## config.mk

```make
export PLATFORM = ihp-sg13g2
export DESIGN_NAME = banked_address_generation_unit_flat
export DESIGN_NICKNAME = d
export VERILOG_FILES = /design/src/rtl/banked_address_generation_unit_pkg.sv /design/src/rtl/banked_address_generation_unit_if.sv /design/src/rtl/banked_address_generation_unit_port_mux.sv /design/src/rtl/banked_address_generation_unit.sv /design/src/flat_wrapper.sv
export SDC_FILE = /design/constraint.sdc
export NUM_CORES = 1
export LEC_CHECK = 0
export BUFFER_PORTS_ARGS = -buffer_cell sg13g2_buf_2
export CORE_MARGIN = 18
export CORE_UTILIZATION = 49
export DETAILED_ROUTE_END_ITERATION = 16
export PLACE_DENSITY_LB_ADDON = 0.05
export SLEW_MARGIN = 5
export SYNTH_ARGS = -nofsm -noshare
export SYNTH_HDL_FRONTEND = slang
export SYNTH_SLANG_ARGS = --single-unit
```

## constraint.sdc

```tcl
create_clock -name clk -period 2.15 [get_ports clk]
set_clock_uncertainty 0.2 [all_clocks]
set_input_delay 0.215 -clock clk [delete_from_list [all_inputs] [get_ports clk]]
set_output_delay 0.215 -clock clk [all_outputs]
set_load 0.01 [all_outputs]
```

## src/rtl/banked_address_generation_unit_pkg.sv

```systemverilog
// +--------------------------------------------------------------------------+
// | agu_pkg                                                                  |
// | Shared defaults, derived field widths and pointer-select encodings for   |
// | the banked address generation unit.                                      |
// | Revision: 1.0                                                            |
// +--------------------------------------------------------------------------+
`default_nettype none

package agu_pkg;

  localparam int ADDR_DEFAULT  = 7;
  localparam int LADDR_DEFAULT = 4;

  localparam logic [1:0] PTR_SEL_PTR = 2'd0;
  localparam logic [1:0] PTR_SEL_LO  = 2'd1;
  localparam logic [1:0] PTR_SEL_HI  = 2'd2;
  localparam logic [1:0] PTR_SEL_RSV = 2'd3;

  function automatic int ofs_width(input int laddr);
    return laddr - 1;
  endfunction

  function automatic int seg_width(input int addr, input int laddr);
    return addr - (laddr - 1);
  endfunction

endpackage

`default_nettype wire

```

## src/rtl/banked_address_generation_unit_if.sv

```systemverilog
// +--------------------------------------------------------------------------+
// | banked_address_generation_unit_if                                        |
// | Local-address, segment/pointer control and physical-address bundle.      |
// | Revision: 1.0                                                            |
// +--------------------------------------------------------------------------+
`default_nettype none

interface banked_address_generation_unit_if
  import agu_pkg::*;
#(
  parameter int ADDR  = ADDR_DEFAULT,
  parameter int LADDR = LADDR_DEFAULT
);
  localparam int SEGW = seg_width(ADDR, LADDR);

  logic [LADDR-1:0] l_r_addr_a;
  logic [LADDR-1:0] l_r_addr_b;
  logic [LADDR-1:0] l_w_addr;
  logic             ind_a;
  logic             ind_b;
  logic             ind_w;
  logic             sr_we;
  logic [SEGW-1:0]  sr_wdata;
  logic             sr_inc;
  logic             sr_dec;
  logic             ptr_we;
  logic [1:0]       ptr_sel;
  logic [ADDR-1:0]  ptr_wdata;
  logic             ptr_step;
  logic [ADDR-1:0]  r_addr_a;
  logic [ADDR-1:0]  r_addr_b;
  logic [ADDR-1:0]  w_addr;
  logic [SEGW-1:0]  sr_value;
  logic [ADDR-1:0]  ptr_value;
  logic             ptr_wrap;

  modport master (
    output l_r_addr_a, l_r_addr_b, l_w_addr, ind_a, ind_b, ind_w,
    output sr_we, sr_wdata, sr_inc, sr_dec,
    output ptr_we, ptr_sel, ptr_wdata, ptr_step,
    input  r_addr_a, r_addr_b, w_addr, sr_value, ptr_value, ptr_wrap
  );

  modport slave (
    input  l_r_addr_a, l_r_addr_b, l_w_addr, ind_a, ind_b, ind_w,
    input  sr_we, sr_wdata, sr_inc, sr_dec,
    input  ptr_we, ptr_sel, ptr_wdata, ptr_step,
    output r_addr_a, r_addr_b, w_addr, sr_value, ptr_value, ptr_wrap
  );

endinterface

`default_nettype wire

```

## src/rtl/banked_address_generation_unit_port_mux.sv

```systemverilog
// +--------------------------------------------------------------------------+
// | agu_port_mux                                                             |
// | Maps one local address to a physical address (banked direct / pointer). |
// | Revision: 1.0                                                            |
// +--------------------------------------------------------------------------+
`default_nettype none

module agu_port_mux
  import agu_pkg::*;
#(
  parameter int ADDR  = ADDR_DEFAULT,
  parameter int LADDR = LADDR_DEFAULT
) (
  input  logic [LADDR-1:0]                 local_addr,
  input  logic                             ind,
  input  logic [seg_width(ADDR, LADDR)-1:0] sr,
  input  logic [ADDR-1:0]                  ptr,
  output logic [ADDR-1:0]                  addr
);
  localparam int OFS  = ofs_width(LADDR);
  localparam int SEGW = seg_width(ADDR, LADDR);

  // Bank bit clear selects the fixed low segment instead of the segment register.
  always_comb begin
    addr = ptr;
    if (!ind) begin
      addr = local_addr[LADDR-1] ? {sr, local_addr[OFS-1:0]}
                                 : {{SEGW{1'b0}}, local_addr[OFS-1:0]};
    end
  end

endmodule

`default_nettype wire

```

## src/rtl/banked_address_generation_unit.sv

```systemverilog
// +--------------------------------------------------------------------------+
// | banked_address_generation_unit                                           |
// | Segment register, windowed post-increment pointer and three port muxes.  |
// | Revision: 1.0                                                            |
// +--------------------------------------------------------------------------+
`default_nettype none

module banked_address_generation_unit
  import agu_pkg::*;
#(
  parameter int ADDR  = ADDR_DEFAULT,
  parameter int LADDR = LADDR_DEFAULT
) (
  input logic                            clk,
  input logic                            reset,
  banked_address_generation_unit_if.slave bus
);
  localparam int SEGW = seg_width(ADDR, LADDR);
  localparam logic [SEGW-1:0] c_sr_one  = {{(SEGW-1){1'b0}}, 1'b1};
  localparam logic [ADDR-1:0] c_ptr_one = {{(ADDR-1){1'b0}}, 1'b1};

  logic [SEGW-1:0] r_sr;
  logic [ADDR-1:0] r_ptr;
  logic [ADDR-1:0] r_lo;
  logic [ADDR-1:0] r_hi;
  logic            r_ptr_wrap;

  logic [SEGW-1:0] w_sr_next;
  logic [ADDR-1:0] w_ptr_next;
  logic            w_load_ptr;
  logic            w_wrap_next;

  assign w_load_ptr = bus.ptr_we && (bus.ptr_sel == PTR_SEL_PTR);

  always_comb begin
    w_sr_next = r_sr;
    if (bus.sr_we) begin
      w_sr_next = bus.sr_wdata;
    end else if (bus.sr_inc ^ bus.sr_dec) begin
      w_sr_next = bus.sr_inc ? r_sr + c_sr_one : r_sr - c_sr_one;
    end
  end

  // Window test is pure equality against the current hi, so loads of lo/hi in
  // the same cycle only affect later steps.
  always_comb begin
    w_ptr_next  = r_ptr;
    w_wrap_next = 1'b0;
    if (w_load_ptr) begin
      w_ptr_next = bus.ptr_wdata;
    end else if (bus.ptr_step) begin
      if (r_ptr == r_hi) begin
        w_ptr_next  = r_lo;
        w_wrap_next = 1'b1;
      end else begin
        w_ptr_next = r_ptr + c_ptr_one;
      end
    end
  end

  always_ff @(posedge clk or posedge reset) begin
    if (reset) begin
      r_sr       <= '0;
      r_ptr      <= '0;
      r_lo       <= '0;
      r_hi       <= '1;
      r_ptr_wrap <= 1'b0;
    end else begin
      r_sr       <= w_sr_next;
      r_ptr      <= w_ptr_next;
      r_ptr_wrap <= w_wrap_next;
      if (bus.ptr_we && (bus.ptr_sel == PTR_SEL_LO)) r_lo <= bus.ptr_wdata;
      if (bus.ptr_we && (bus.ptr_sel == PTR_SEL_HI)) r_hi <= bus.ptr_wdata;
    end
  end

  agu_port_mux #(.ADDR(ADDR), .LADDR(LADDR)) u_mux_a (
    .local_addr (bus.l_r_addr_a),
    .ind        (bus.ind_a),
    .sr         (r_sr),
    .ptr        (r_ptr),
    .addr       (bus.r_addr_a)
  );

  agu_port_mux #(.ADDR(ADDR), .LADDR(LADDR)) u_mux_b (
    .local_addr (bus.l_r_addr_b),
    .ind        (bus.ind_b),
    .sr         (r_sr),
    .ptr        (r_ptr),
    .addr       (bus.r_addr_b)
  );

  agu_port_mux #(.ADDR(ADDR), .LADDR(LADDR)) u_mux_w (
    .local_addr (bus.l_w_addr),
    .ind        (bus.ind_w),
    .sr         (r_sr),
    .ptr        (r_ptr),
    .addr       (bus.w_addr)
  );

  assign bus.sr_value  = r_sr;
  assign bus.ptr_value = r_ptr;
  assign bus.ptr_wrap  = r_ptr_wrap;

endmodule

`default_nettype wire

```

## src/flat_wrapper.sv

```systemverilog
// flat-port wrapper written by rule: the top's interface ports become plain ports
module banked_address_generation_unit_flat import agu_pkg::*;
#(
  parameter int ADDR  = ADDR_DEFAULT,
  parameter int LADDR = LADDR_DEFAULT
)
  (clk, reset, bus_l_r_addr_a, bus_l_r_addr_b, bus_l_w_addr, bus_ind_a, bus_ind_b, bus_ind_w, bus_sr_we, bus_sr_wdata, bus_sr_inc, bus_sr_dec, bus_ptr_we, bus_ptr_sel, bus_ptr_wdata, bus_ptr_step, bus_r_addr_a, bus_r_addr_b, bus_w_addr, bus_sr_value, bus_ptr_value, bus_ptr_wrap);
  banked_address_generation_unit_if #(.ADDR(ADDR), .LADDR(LADDR)) bus_i ();
  input logic clk;
  input logic reset;
  input wire logic [$bits(bus_i.l_r_addr_a)-1:0] bus_l_r_addr_a;
  input wire logic [$bits(bus_i.l_r_addr_b)-1:0] bus_l_r_addr_b;
  input wire logic [$bits(bus_i.l_w_addr)-1:0] bus_l_w_addr;
  input wire logic [$bits(bus_i.ind_a)-1:0] bus_ind_a;
  input wire logic [$bits(bus_i.ind_b)-1:0] bus_ind_b;
  input wire logic [$bits(bus_i.ind_w)-1:0] bus_ind_w;
  input wire logic [$bits(bus_i.sr_we)-1:0] bus_sr_we;
  input wire logic [$bits(bus_i.sr_wdata)-1:0] bus_sr_wdata;
  input wire logic [$bits(bus_i.sr_inc)-1:0] bus_sr_inc;
  input wire logic [$bits(bus_i.sr_dec)-1:0] bus_sr_dec;
  input wire logic [$bits(bus_i.ptr_we)-1:0] bus_ptr_we;
  input wire logic [$bits(bus_i.ptr_sel)-1:0] bus_ptr_sel;
  input wire logic [$bits(bus_i.ptr_wdata)-1:0] bus_ptr_wdata;
  input wire logic [$bits(bus_i.ptr_step)-1:0] bus_ptr_step;
  output wire logic [$bits(bus_i.r_addr_a)-1:0] bus_r_addr_a;
  output wire logic [$bits(bus_i.r_addr_b)-1:0] bus_r_addr_b;
  output wire logic [$bits(bus_i.w_addr)-1:0] bus_w_addr;
  output wire logic [$bits(bus_i.sr_value)-1:0] bus_sr_value;
  output wire logic [$bits(bus_i.ptr_value)-1:0] bus_ptr_value;
  output wire logic [$bits(bus_i.ptr_wrap)-1:0] bus_ptr_wrap;
  assign bus_i.l_r_addr_a = bus_l_r_addr_a;
  assign bus_i.l_r_addr_b = bus_l_r_addr_b;
  assign bus_i.l_w_addr = bus_l_w_addr;
  assign bus_i.ind_a = bus_ind_a;
  assign bus_i.ind_b = bus_ind_b;
  assign bus_i.ind_w = bus_ind_w;
  assign bus_i.sr_we = bus_sr_we;
  assign bus_i.sr_wdata = bus_sr_wdata;
  assign bus_i.sr_inc = bus_sr_inc;
  assign bus_i.sr_dec = bus_sr_dec;
  assign bus_i.ptr_we = bus_ptr_we;
  assign bus_i.ptr_sel = bus_ptr_sel;
  assign bus_i.ptr_wdata = bus_ptr_wdata;
  assign bus_i.ptr_step = bus_ptr_step;
  assign bus_r_addr_a = bus_i.r_addr_a;
  assign bus_r_addr_b = bus_i.r_addr_b;
  assign bus_w_addr = bus_i.w_addr;
  assign bus_sr_value = bus_i.sr_value;
  assign bus_ptr_value = bus_i.ptr_value;
  assign bus_ptr_wrap = bus_i.ptr_wrap;
  banked_address_generation_unit #(.ADDR(ADDR), .LADDR(LADDR)) u_core (.clk(clk), .reset(reset), .bus(bus_i));
endmodule
```

==> results by stage, run 1 <==
Drt:
- The post-route DRC violation count is 0.
- The final layout contains routed wiring with a total length of 6560 um.
- Once detail routing completed, the nets flagged for antenna violations numbered 0.
- The iteration-0 DRC count of the detailed router is 52.
- The vias after detailed routing is 1570.
- After detailed routing, the number of vias per cell comes to 5.63.
- The total routed wire length on the Metal2 layer is 3080 um.
- After detailed routing, the Metal3 layer carries 3420 um of wire.
- The number of iterations in the first detailed-routing pass is 4.
- After detailed routing, the Metal4 layer carries 64 um of wire.
- Dividing the detail-routed wire length by the instance count gives 23.5 um.

Placement:
- During placement, the flow inserted port buffers numbering 67.
- The wire-length estimate of the detail-placed layout is 5230 um.
- The instance count after placement with tap cells included is 261.
- The final estimated routing congestion in global placement is 0.477.

Status:
- The run finished with clean final reports.

Pwr:
- The completed layout was analyzed and its total power is 1.43 mW.
- The total power divided by cell area is 370 nW/um^2.
- The static power due to leakage is 150 nW.
- Across the VDD grid, the largest voltage drop is 0.00322 V.

Clocking:
- TritonCTS built the clock tree.
- The clock passes through at most 2 buffers.
- The H-tree was split into 2 levels.
- After clock tree synthesis, the clock-pin slew on the worst setup and hold paths is 0.05 ns.
- The number of gates resized after CTS was 0.
- The total setup buffers inserted after CTS is 0.
- The number of clock buffers added by TritonCTS is 5.
- The master cell of the clock root buffer is sg13g2_buf_4.
- The clock reaches the later pin of the worst-skew pair after 0.19 ns.
- Counting every sink on the clock net gives 26.

STA:
- Dividing the final minimum period by the clock period gives 0.647.
- The post-layout minimum cycle time is 1.39 ns.
- Headroom to the max-slew limit came out at 0.846.
- The number of endpoints with negative hold slack in the final report is 0.
- The accumulated negative setup slack is 0 ns.
- Setup repair after global routing left no endpoint under its margin.
- The final number of max-transition violations is 0.
- For the pin with the worst max-slew slack, the measured transition is 0.386 ns.
- For this run, the top clock speed supported by timing is 0.719 GHz.
- The max-fanout violation count is 0.
- The final setup violation count is 0.

Critical path:
- The required time of the worst setup path is 2.03 ns.
- The master of the slowest instance on the critical path is sg13g2_dfrbpq_1.
- The most frequent cell on the critical path is sg13g2_nand3_1.
- For the worst setup path, the data arrival time is 1.27 ns.
- STA classifies the critical path endpoint as a flip-flop.
- In this design, the largest share of critical-path delay is due to simple AND/OR/NAND/NOR gates.
- The kind of start point of the critical path is a flip-flop.
- The worst setup path category is reg2reg.
- The maximum single-stage delay on the critical path is 0.24 ns.
- The number of buffers and inverters on the critical path is 1.
- The maximum fanout count along the critical path is 8.
- Walking the worst path, the cells encountered are buf_1 > xor2_1 > nand3_1 > nor2_2 > nand3_1 > nand3_1.

Die:
- The initial utilization of the core area, before any placement, comes to 0.512.
- Across the placement rows, the number of tap cells is 0.
- After floorplanning, the core was sized to cover 5910 sq um.
- The floorplan row count is 20.
- The boundary pin count is 68.
- The die covers 13100 sq um.
- From left edge to right edge, the die measures 115 um.
- From bottom edge to top edge, the die measures 115 um.

Layout:
- In the final layout, the share of cells above drive strength 1 is 0.287.
- The repair_antennas step left the layout with diodes totalling 0.
- Summing all multi-input logic gate instances after layout gives 1560 sq um.
- The number of standard cells in the layout, taps in and fillers out is 279.
- The net count of the finished layout is 314.
- The filler cell count is 326.
- The utilization after layout is 0.652.
- The area added between synthesis and finish is 27.3%.
- The storage element area is 1270 sq um.

Yosys:
- The synthesized design spends more area on one cell type than any other, namely sg13g2_dfrbpq_1.
- The total standard cell area after synthesis is 3030 sq um.
- For this run, the number of Yosys warnings is 1.
- The commonest cells after synthesis are 39 x sg13g2_nand2_1, 28 x sg13g2_o21ai_1, 26 x sg13g2_dfrbpq_1, 15 x sg13g2_mux2_1, 11 x sg13g2_nand3_1.
- The synthesized design contains 26 register bits.
- The count of distinct cell types in the synthesized netlist is 26.
- The average instance in the mapped netlist occupies 15.8 sq um.
- The share of the Yosys chip area taken by registers is 0.421.
- The area share of the largest cell type after synthesis is 0.421.
- The leading register cell type out of synthesis is sg13g2_dfrbpq_1.
- The number of cells produced by synthesis is 192.
- The net count after synthesis is 227.
- In the post-synthesis netlist, the biggest area contributors are sg13g2_dfrbpq_1 42%, sg13g2_nand2_1 9.3%, sg13g2_mux2_1 9.0%, sg13g2_o21ai_1 8.4%, sg13g2_xnor2_1 4.3%.
- The leading cell type by number of instances after synthesis is sg13g2_nand2_1.

Global routing:
- Entering global routing, the biggest net connects 9 pins.
- The number of antenna violations at the first check in global routing was 0.
- The total grt overflow is 0.
- The first global-routing pass estimated 10000 um of wire.
- The number of global-route vias before repair is 1658.
- For this run, the total global-route usage over all layers was measured as 0.0691.

Worst hold path:
- In this run the worst hold path is classified as in2reg.

Run:
- Across the run, the number of max-cap violations was 0.
[state kept, by name, indices dropped and copies added (netlist names)]
register / count
u_core.bus.ptr_value: 7
u_core.bus.ptr_wrap: 1
u_core.r_lo: 7
u_core.r_hi: 7
u_core.bus.sr_value: 4
[logic make-up (layout without fill, tap and decap cells)]
| group | after synthesis | in the layout | synth area share |
|---|---|---|---|
| XOR/XNOR | 18 | 18 | 0.0863 |
| flip-flops | 26 | 26 | 0.421 |
| buffers and inverters | 21 | 108 | 0.0641 |
| AO/OA/AOI/OAI | 36 | 36 | 0.117 |
| multiplexers | 18 | 18 | 0.110 |
| AND/OR/NAND/NOR | 73 | 73 | 0.203 |
[routing by layer]
| layer | vias up | GRT usage | part of all wire |
|---|---|---|---|
| Metal5 | - | 0 | 0 |
| Metal4 | 0 | 0 | 0.0098 |
| Metal1 | 843 | - | - |
| Metal3 | 12 | 0.125 | 0.52 |
| Metal2 | 715 | 0.154 | 0.47 |
[stage by stage]
stage               hold WS, ns  cell area [sq um]  setup WS (ns)
finish                   0.0246               3850          0.760
global route            0.00424               3850          0.642
CTS                     0.00162               3840          0.758
detailed placement       0.0877               3590          0.773
global placement         0.0825               3590          0.817
floorplan                0.0704               3030           1.00
[placed cells by master, fill, tap and decap left out]
cell                   n
sg13g2_dfrbpq_1       26
sg13g2_nand2_1        39
sg13g2_and2_1          7
sg13g2_buf_1          13
sg13g2_or2_2           1
sg13g2_o21ai_1        28
sg13g2_dlygate4sd3_1  11
sg13g2_nor3_2          1
sg13g2_or3_1           1
sg13g2_nand2b_1        1
sg13g2_nor2b_1         1
sg13g2_nor3_1          7
sg13g2_a221oi_1        5
sg13g2_nand4_1         1
sg13g2_inv_1          12
sg13g2_nor2_2          1
sg13g2_xor2_1          9
sg13g2_buf_4           5
sg13g2_nor2b_2         1
sg13g2_nand2_2         1
sg13g2_mux2_2          3
sg13g2_xnor2_1         9
sg13g2_buf_2          67
sg13g2_a21oi_1         3
sg13g2_mux2_1         15
sg13g2_nand3_1        11
[timing repair]
action,CTS,global route
hold buffers,10,1
setup endpoints to repair,0,0
endpoints found under the hold margin,10,1
[power breakdown]
part           total [mW]  internal, mW  switching [mW]
registers           0.827         0.767          0.0603
clock network       0.187        0.0887          0.0985
logic               0.411         0.209           0.202
[path summary, 6_finish.rpt]
| check | depth (start not counted) | slack (ns) | start | endpoint |
|---|---|---|---|---|
| setup / recovery | 6 | 0.76 | u_core.bus.ptr_value[0]$_DFFE_PP0P_ | u_core.bus.ptr_value[2]$_DFFE_PP0P_ |
| hold / removal | 2 | 0.02 | bus_sr_wdata[3] | u_core.bus.sr_value[3]$_DFFE_PP0P_ |
| setup reg to reg | 6 | 0.76 | u_core.bus.ptr_value[0]$_DFFE_PP0P_ | u_core.bus.ptr_value[2]$_DFFE_PP0P_ |
| hold reg to reg | 2 | 0.10 | u_core.r_hi[4]$_DFFE_PP1P_ | u_core.r_hi[4]$_DFFE_PP1P_ |
| max in group asynchronous | 4 | 1.10 | reset | u_core.r_lo[2]$_DFFE_PP0P_ |
| min in group asynchronous | 2 | 0.10 | reset | u_core.r_lo[5]$_DFFE_PP0P_ |
[final cells by class]
type | count | area share
Sequential cell | 26 | 0.331
Inverter | 10 | 0.0141
Timing Repair Buffer | 91 | 0.229
Multi-Input combinational cell | 145 | 0.405
Clock inverter | 2 | 0.00282
Clock buffer | 5 | 0.0188
Note: power is estimated with default switching activity, not from simulation.
==> run 2: changes to the inputs <==
==> constraint.sdc (replaced) <==
create_clock -name clk -period 1.4 [get_ports clk]
set_clock_uncertainty 0.2 [all_clocks]
set_input_delay 0.14 -clock clk [delete_from_list [all_inputs] [get_ports clk]]
set_output_delay 0.14 -clock clk [all_outputs]
set_load 0.01 [all_outputs]
==> results by stage, run 2 (synthesis gave the netlist of run 1 again) <==
Layout:
- The number of antenna diodes in the final layout is 0.
- The number of nets in the layout is 321.
- Leaving out fill and tap cells, the most frequent cells in the layout are 68 x sg13g2_buf_2, 39 x sg13g2_nand2_1, 28 x sg13g2_o21ai_1, 25 x sg13g2_dfrbpq_1.
- The share of layout cells above drive strength 1 is 0.287.
- Leaving out fill and tap cells, the most frequent cell in the layout is sg13g2_buf_2.
- After the flow finishes, the layout carries non-filler instances totaling 286.
- From synthesis to final layout, the design area changed by 30.3%.

STA:
- The actual transition at the worst max-transition pin is 0.437 ns.
- The maximum clock frequency is 0.777 GHz.
- The portion of the clock cycle consumed by the worst path in the final layout is 0.919.
- The max-fanout violation count is 0.
- Setup violations remaining at the end of the flow were counted as 0.
- The final number of max-transition violations is 0.
- Setup repair after global routing left no endpoint under its margin.
- The number of endpoints with negative hold slack in the final report is 0.
- The post-layout minimum cycle time is 1.29 ns.
- Headroom to the max-slew limit came out at 0.826.
- The accumulated negative setup slack is 0 ns.

Drt:
- For this run, design rule violations remaining after detail routing come to 0.
- In this run the remaining antenna-violating nets after routing total 0.
- The routed layout has 1600 vias.
- The iteration-0 DRC count of the detailed router is 97.
- After detailed routing, the total wire length is 6790 um.
- The number of iterations in the first detailed-routing pass is 4.
- The mean number of vias per cell is 5.59.
- After detailed routing, the wire length on Metal2 is 3280 um.
- After detailed routing, the Metal4 layer carries 80 um of wire.
- In the detailed route, the total length drawn on Metal3 is 3430 um.
- Dividing the detail-routed wire length by the instance count gives 23.7 um.

Pwr:
- Cell internal power was estimated by the tool at 1.65 mW.
- The highest ir drop seen on vdd is 0.00266 V.
- The net switching share of the total power is 0.257.
- Of the total power, registers draw 0.574.
- The static power due to leakage is 148 nW.
- The power share of the combinational group is 0.292.
- The switching power is 0.569 mW.
- The clock share of power is 0.134.
- For this design the ratio of total power to cell area is 562 nW/um^2.

Die:
- The floorplan row count is 20.
- The boundary pin count is 68.
- The vertical die dimension is 115 um.
- The core area is 5910 sq um.
- The initial standard-cell utilization of the core is 0.512.
- The design received a total of 0 well taps at floorplan.
- The overall die area is 13100 sq um.
- The die is 115 um wide.

Placement:
- Counting tap cells, the placed design contains a total of 263 instances.
- The count of buffers added on input and output ports is 67.
- Once detailed placement completed, the half-perimeter wirelength came to 5340 um.
- Routability-driven placement finished with a final weighted congestion of 0.489.

Clocking:
- The H-tree was split into 2 levels.
- Clock-pin slew was measured on the worst setup and hold paths at 0.05 ns.
- TritonCTS built the clock tree.
- The clock sink total is 26.
- For the worst-skew pair, the clock arrives at the later sink with an insertion delay of 0.20 ns.
- The master cell of the clock root buffer is sg13g2_buf_4.
- The clock buffer count from CTS is 5.
- The maximum root-to-sink buffer count is 2.

Critical path:
- The family with the most delay on the worst path is buffers and inverters.
- By startpoint and endpoint, the worst setup path is classified as in2reg.
- The worst setup path is launched from a primary input.
- At the worst endpoint, the required time is 1.26 ns.
- The arrival time of data at the critical path endpoint is 1.15 ns.
- The master of the slowest instance on the critical path is sg13g2_dlygate4sd3_1.
- The critical path goes through dlygate4sd3_1 > buf_2 > nand2_1 > dlygate4sd3_1 > o21ai_1.
- The maximum fanout count along the critical path is 7.
- The number of buffers and inverters on the critical path is 3.
- The maximum single-stage delay on the critical path is 0.41 ns.
- The worst setup path is captured at a flip-flop.
- By instance count, the cell type seen most on the critical path is sg13g2_dlygate4sd3_1.

Status:
- The flow ran to the end, and the final reports show no timing, DRC or antenna violations.

Global routing:
- For this run, the total global-route usage over all layers was measured as 0.0722.
- The number of antenna violations at the first check in global routing was 0.
- Entering global routing, the biggest net connects 9 pins.
- The number of global-route vias before repair is 1650.
- Global routing finished with a remaining overflow of 0.
- The first global-routing pass estimated 10400 um of wire.

Run:
- The tool flagged a number of max-cap violations equal to 0.

Worst hold path:
- The path class of the tightest hold or removal check is in2reg.
==> run 2: changes by cell type in the layout (fill, tap and decap cells not counted), sizes merged <==
cell         delta
dlygate4sd3     +4
buf             +3
==> run 2: layout make-up <==
type / count / area (sq um)
multi-input combinational: 145 / 1560
timing repair buffer: 98 / 971
clock inverter: 2 / 10.9
sequential: 26 / 1280
fill: 315 / 1970
clock buffer: 5 / 72.6
inverter: 10 / 54.4
==> run 2: worst paths after layout <==
check                                                     from                                  to  slack [ns]  cells past startpoint
setup / recovery                                     bus_sr_we  u_core.bus.sr_value[0]$_DFFE_PP0P_        0.11                      5
hold / removal                                  bus_ptr_sel[1]          u_core.r_hi[3]$_DFFE_PP1P_        0.02                      3
setup reg to reg           u_core.bus.ptr_value[1]$_DFFE_PP0P_       u_core.bus.ptr_wrap$_DFF_PP0_        0.15                      5
hold reg to reg                     u_core.r_hi[1]$_DFFE_PP1P_          u_core.r_hi[1]$_DFFE_PP1P_        0.10                      2
max in group asynchronous                                reset          u_core.r_hi[2]$_DFFE_PP1P_        0.61                      3
min in group asynchronous                                reset          u_core.r_lo[5]$_DFFE_PP0P_        0.10                      2
==> run 2: metal layers <==
layer	vias to the layer above	share of wire	global-route usage
Metal2	718	0.48	0.172
Metal5	-	0	0
Metal3	20	0.50	0.122
Metal4	0	0.012	0
Metal1	862	-	-
==> run 2: per-stage QoR <==
| step | utilization | power (mW) | hold WS, ns | area, sq um | worst slack (ns) |
|---|---|---|---|---|---|
| after floorplan | - | 1.67 | 0.0209 | 3030 | 0.254 |
| after global routing | 0.667 | 2.34 | 0.0286 | 3940 | 0.0585 |
| after CTS | 0.665 | 2.23 | 0.0197 | 3940 | 0.110 |
| after global placement | 0.610 | 1.90 | 0.0866 | 3610 | 0.154 |
| final | 0.667 | 2.22 | 0.0236 | 3940 | 0.113 |
| after detailed placement | 0.610 | 1.91 | 0.0907 | 3610 | 0.133 |
==> run 2: timing repair <==
action,in CTS,in global routing
hold endpoints to repair,25,0
setup buffers,0,1
gates resized for setup,0,1
endpoints found under the setup margin,0,2
hold buffers,15,0
==> run 2: power by group through the flow <==
stage / combinational, mW / clock, mW / sequential (mW)
2_1_floorplan: 0.392 / 0 / 1.28
3_3_place_gp: 0.622 / 0 / 1.28
3_5_place_dp: 0.621 / 0 / 1.28
4_1_cts: 0.650 / 0.304 / 1.27
5_1_grt: 0.714 / 0.336 / 1.29
6_report: 0.646 / 0.298 / 1.27
==> run 2: worst register-to-register path, stage by stage, from the launching register on <==
cell,delay (ns)
sg13g2_dfrbpq_1,0.25
sg13g2_xor2_1,0.14
sg13g2_nand4_1,0.15
sg13g2_nor2_2,0.20
sg13g2_buf_1,0.11
sg13g2_and2_1,0.08
==> run 3: changes to the inputs <==
--- a/config.mk
+++ b/config.mk
@@ -10,6 +10,7 @@
 export CORE_UTILIZATION = 49
 export DETAILED_ROUTE_END_ITERATION = 16
 export PLACE_DENSITY_LB_ADDON = 0.05
+export RECOVER_POWER = 100
 export SLEW_MARGIN = 5
 export SYNTH_ARGS = -nofsm -noshare
 export SYNTH_HDL_FRONTEND = slang
==> constraint.sdc (replaced) <==
create_clock -name clk -period 1.6 [get_ports clk]
set_clock_uncertainty 0.2 [all_clocks]
set_input_delay 0.16 -clock clk [delete_from_list [all_inputs] [get_ports clk]]
set_output_delay 0.16 -clock clk [all_outputs]
set_load 0.01 [all_outputs]
==> results by stage, run 3 (synthesis gave the netlist of run 1 again) <==
Clocking:
- Counting every sink on the clock net gives 26.
- CTS placed an instance of sg13g2_buf_4 at the clock tree root.
- Buffers inserted during clock tree synthesis total 5.
- No sink is reached through more buffers than the 2 on the longest clock path.
- The clock transition time at the flip-flop clock pins of the worst setup and hold paths is 0.05 ns.
- TritonCTS built the clock tree.
- The H-tree was split into 2 levels.
- The clock latency reported for the late side of the worst-skew pair is 0.20 ns.

Drt:
- The first detailed-routing pass ran for 4 iterations.
- The antenna violation net count after detailed routing is 0.
- The total routed wire length on the Metal2 layer is 3420 um.
- The per-cell routed wire length is 24.5 um.
- Dividing the detail-routed via count by the number of cells gives 5.58.
- After detailed routing, no signal wire sits above Metal4.
- The wire length after detailed routing is 7060 um.
- The post-route DRC violation count is 0.
- The routed length on Metal4 is 76 um.
- Across all layers, the routed design uses 1607 vias.
- The routed length on Metal3 is 3560 um.
- The iteration-0 DRC count of the detailed router is 131.

Critical path:
- Traced cell by cell, the critical path runs through dlygate4sd3_1 > buf_2 > nand2_1 > dlygate4sd3_1 > o21ai_1 > dlygate4sd3_1.
- The worst setup path category is in2reg.
- The most numerous cell type found on the critical path is sg13g2_dlygate4sd3_1.
- STA puts the critical path data required time at 1.48 ns.
- The worst register-to-register path has a setup slack of 0.17 ns.
- Data on the critical path arrives at its endpoint at 1.44 ns.
- The kind of start point of the critical path is a primary input.
- Among all stages on the critical path, the largest delay is contributed by sg13g2_dlygate4sd3_1.
- The maximum fanout count along the critical path is 1.
- Together, buffers and inverters on the worst path number 4.
- In this design, the stage delay of the slowest critical-path cell is 0.39 ns.
- The worst register-to-register path ends at u_core.bus.ptr_value[5]$_DFFE_PP0P_.
- The worst register-to-register path begins at u_core.bus.ptr_value[2]$_DFFE_PP0P_.
- The element type at the critical path end is a flip-flop.
- The family with the most delay on the worst path is buffers and inverters.
- The critical path depth is 6.
- The depth of the worst register-to-register path is 5.

Placement:
- The final estimated routing congestion in global placement is 0.489.
- The cell area after placement is 3610 sq um.
- The detailed placement HPWL is 5440 um.
- The number of buffers added on ports is 67.

Global routing:
- The overall track demand over capacity in global routing is 0.0754.
- For this run the aggregate overflow at the end of global routing stands at 0.
- The first global-routing pass estimated 10800 um of wire.
- The number of global-route vias before repair is 1672.
- Entering global routing, the biggest net connects 9 pins.
- The number of antenna violations at the first check in global routing is 0.

Layout:
- In the final layout, the share of cells above drive strength 1 is 0.139.
- The filler cell count is 332.
- Once layout is done, the placed cells without fillers occupy 3900 sq um.
- The utilization after layout is 0.659.
- The number of antenna diodes in the final layout is 0.
- The number of nets in the layout is 323.
- In the layout the commonest cells are 54 x sg13g2_buf_1, 39 x sg13g2_nand2_1, 29 x sg13g2_buf_2, 28 x sg13g2_o21ai_1, 26 x sg13g2_dfrbpq_1.
- The area added between synthesis and finish is 28.7%.
- The most common cell after layout, fill and taps aside is sg13g2_buf_1.

Pwr:
- In this run the static leakage power is 146 nW.
- After layout, the design draws a total of 1.92 mW.
- The highest ir drop seen on vdd is 0.00455 V.
- The total power divided by cell area is 492 nW/um^2.

Die:
- The tap cell count is 0.
- From left edge to right edge, the die measures 115 um.
- After floorplanning, the core was divided into 20 placement rows.
- The overall die area is 13100 sq um.
- The boundary pin count is 68.
- The vertical die dimension is 115 um.
- For this configuration, the core starts out at a cell density of 0.512.
- After floorplanning, the core was sized to cover 5910 sq um.

STA:
- The smallest hold slack is 0.0330 ns.
- After layout, the minimum clock period comes to 1.56 ns.
- The number of endpoints with negative hold slack in the final report came to 0.
- Based on the critical path, the design can be clocked at up to 0.642 GHz.
- The headroom to the max-slew limit is 0.867.
- Adding up every negative setup slack in the final design gives 0 ns.
- The final number of max-transition violations came to 0.
- Setup repair after global routing left no endpoint under its margin.
- For the pin with the worst max-slew slack, the measured transition is 0.334 ns.
- Setup violations remaining at the end of the flow were counted as 0.
- The max-fanout violation count is 0.
- The portion of the clock cycle consumed by the worst path in the final layout is 0.973.

Worst hold path:
- The hold path startpoint is bus_sr_we.
- The tightest min-delay check is of the in2reg type.
- The worst hold path terminates at u_core.bus.sr_value[3]$_DFFE_PP0P_.
- The worst hold path was traced through 2 stages.

Status:
- The run finished with clean final reports.

Run:
- Across the run, the number of max-cap violations was 0.
## run 3: cell types whose count changed in the layout (fill, tap and decap cells not counted), sizes merged
| cell | change |
|---|---|
| dlygate4sd3 | +2 |
## run 3: repair_timing
action / CTS / global route
hold buffers: 17 / 1
hold endpoints to repair: 24 / 1
setup endpoints to repair: 0 / 1
setup buffers: 0 / 0
resized for setup: 0 / 0
## run 3: worst register-to-register path, stage delays in order, from the launching register on
cell	delay (ns)
sg13g2_dfrbpq_1	0.27
sg13g2_xor2_1	0.15
sg13g2_nand4_1	0.16
sg13g2_nor2_1	0.31
sg13g2_a221oi_1	0.15
sg13g2_o21ai_1	0.06
## run 3: metal layers
| metal | track usage | up-vias |
|---|---|---|
| Metal5 | 0 | - |
| Metal4 | 0 | 0 |
| Metal3 | 0.128 | 15 |
| Metal2 | 0.179 | 733 |
| Metal1 | - | 859 |
## run 3: worst max-delay path by stage
stage                                              startpoint                             endpoint  slack [ns]
after floorplan           u_core.bus.ptr_value[2]$_DFFE_PP0P_  u_core.bus.ptr_value[0]$_DFFE_PP0P_        0.45
after global placement    u_core.bus.ptr_value[2]$_DFFE_PP0P_  u_core.bus.ptr_value[4]$_DFFE_PP0P_        0.36
after detailed placement  u_core.bus.ptr_value[2]$_DFFE_PP0P_  u_core.bus.ptr_value[6]$_DFFE_PP0P_        0.34
after CTS                                     bus_sr_wdata[1]   u_core.bus.sr_value[1]$_DFFE_PP0P_        0.08
after global routing                          bus_sr_wdata[2]   u_core.bus.sr_value[2]$_DFFE_PP0P_       0.008
final                                         bus_sr_wdata[2]   u_core.bus.sr_value[2]$_DFFE_PP0P_        0.04
## run 3: report_power, final
| group | internal [mW] | total, mW | switching, mW |
|---|---|---|---|
| sequential | 1.03 | 1.12 | 0.0859 |
| combinational | 0.262 | 0.540 | 0.279 |
| clock | 0.120 | 0.263 | 0.144 |
| total | 1.41 | 1.92 | 0.508 |
## run 3: final cells by class
class                      instances  area (sq um)  share of cell area
clock buffer                       5          72.6              0.0186
sequential                        26          1270               0.327
multi-input combinational        145          1550               0.399
timing repair buffer             100           933               0.239
clock inverter                     2          10.9             0.00279
inverter                          10          54.4              0.0140
## run 3: stage by stage
stage	cells	setup WS [ns]
floorplan	192	0.454
global placement	264	0.357
detailed placement	264	0.337
CTS	288	0.0788
global route	288	0.00828
finish	288	0.0435
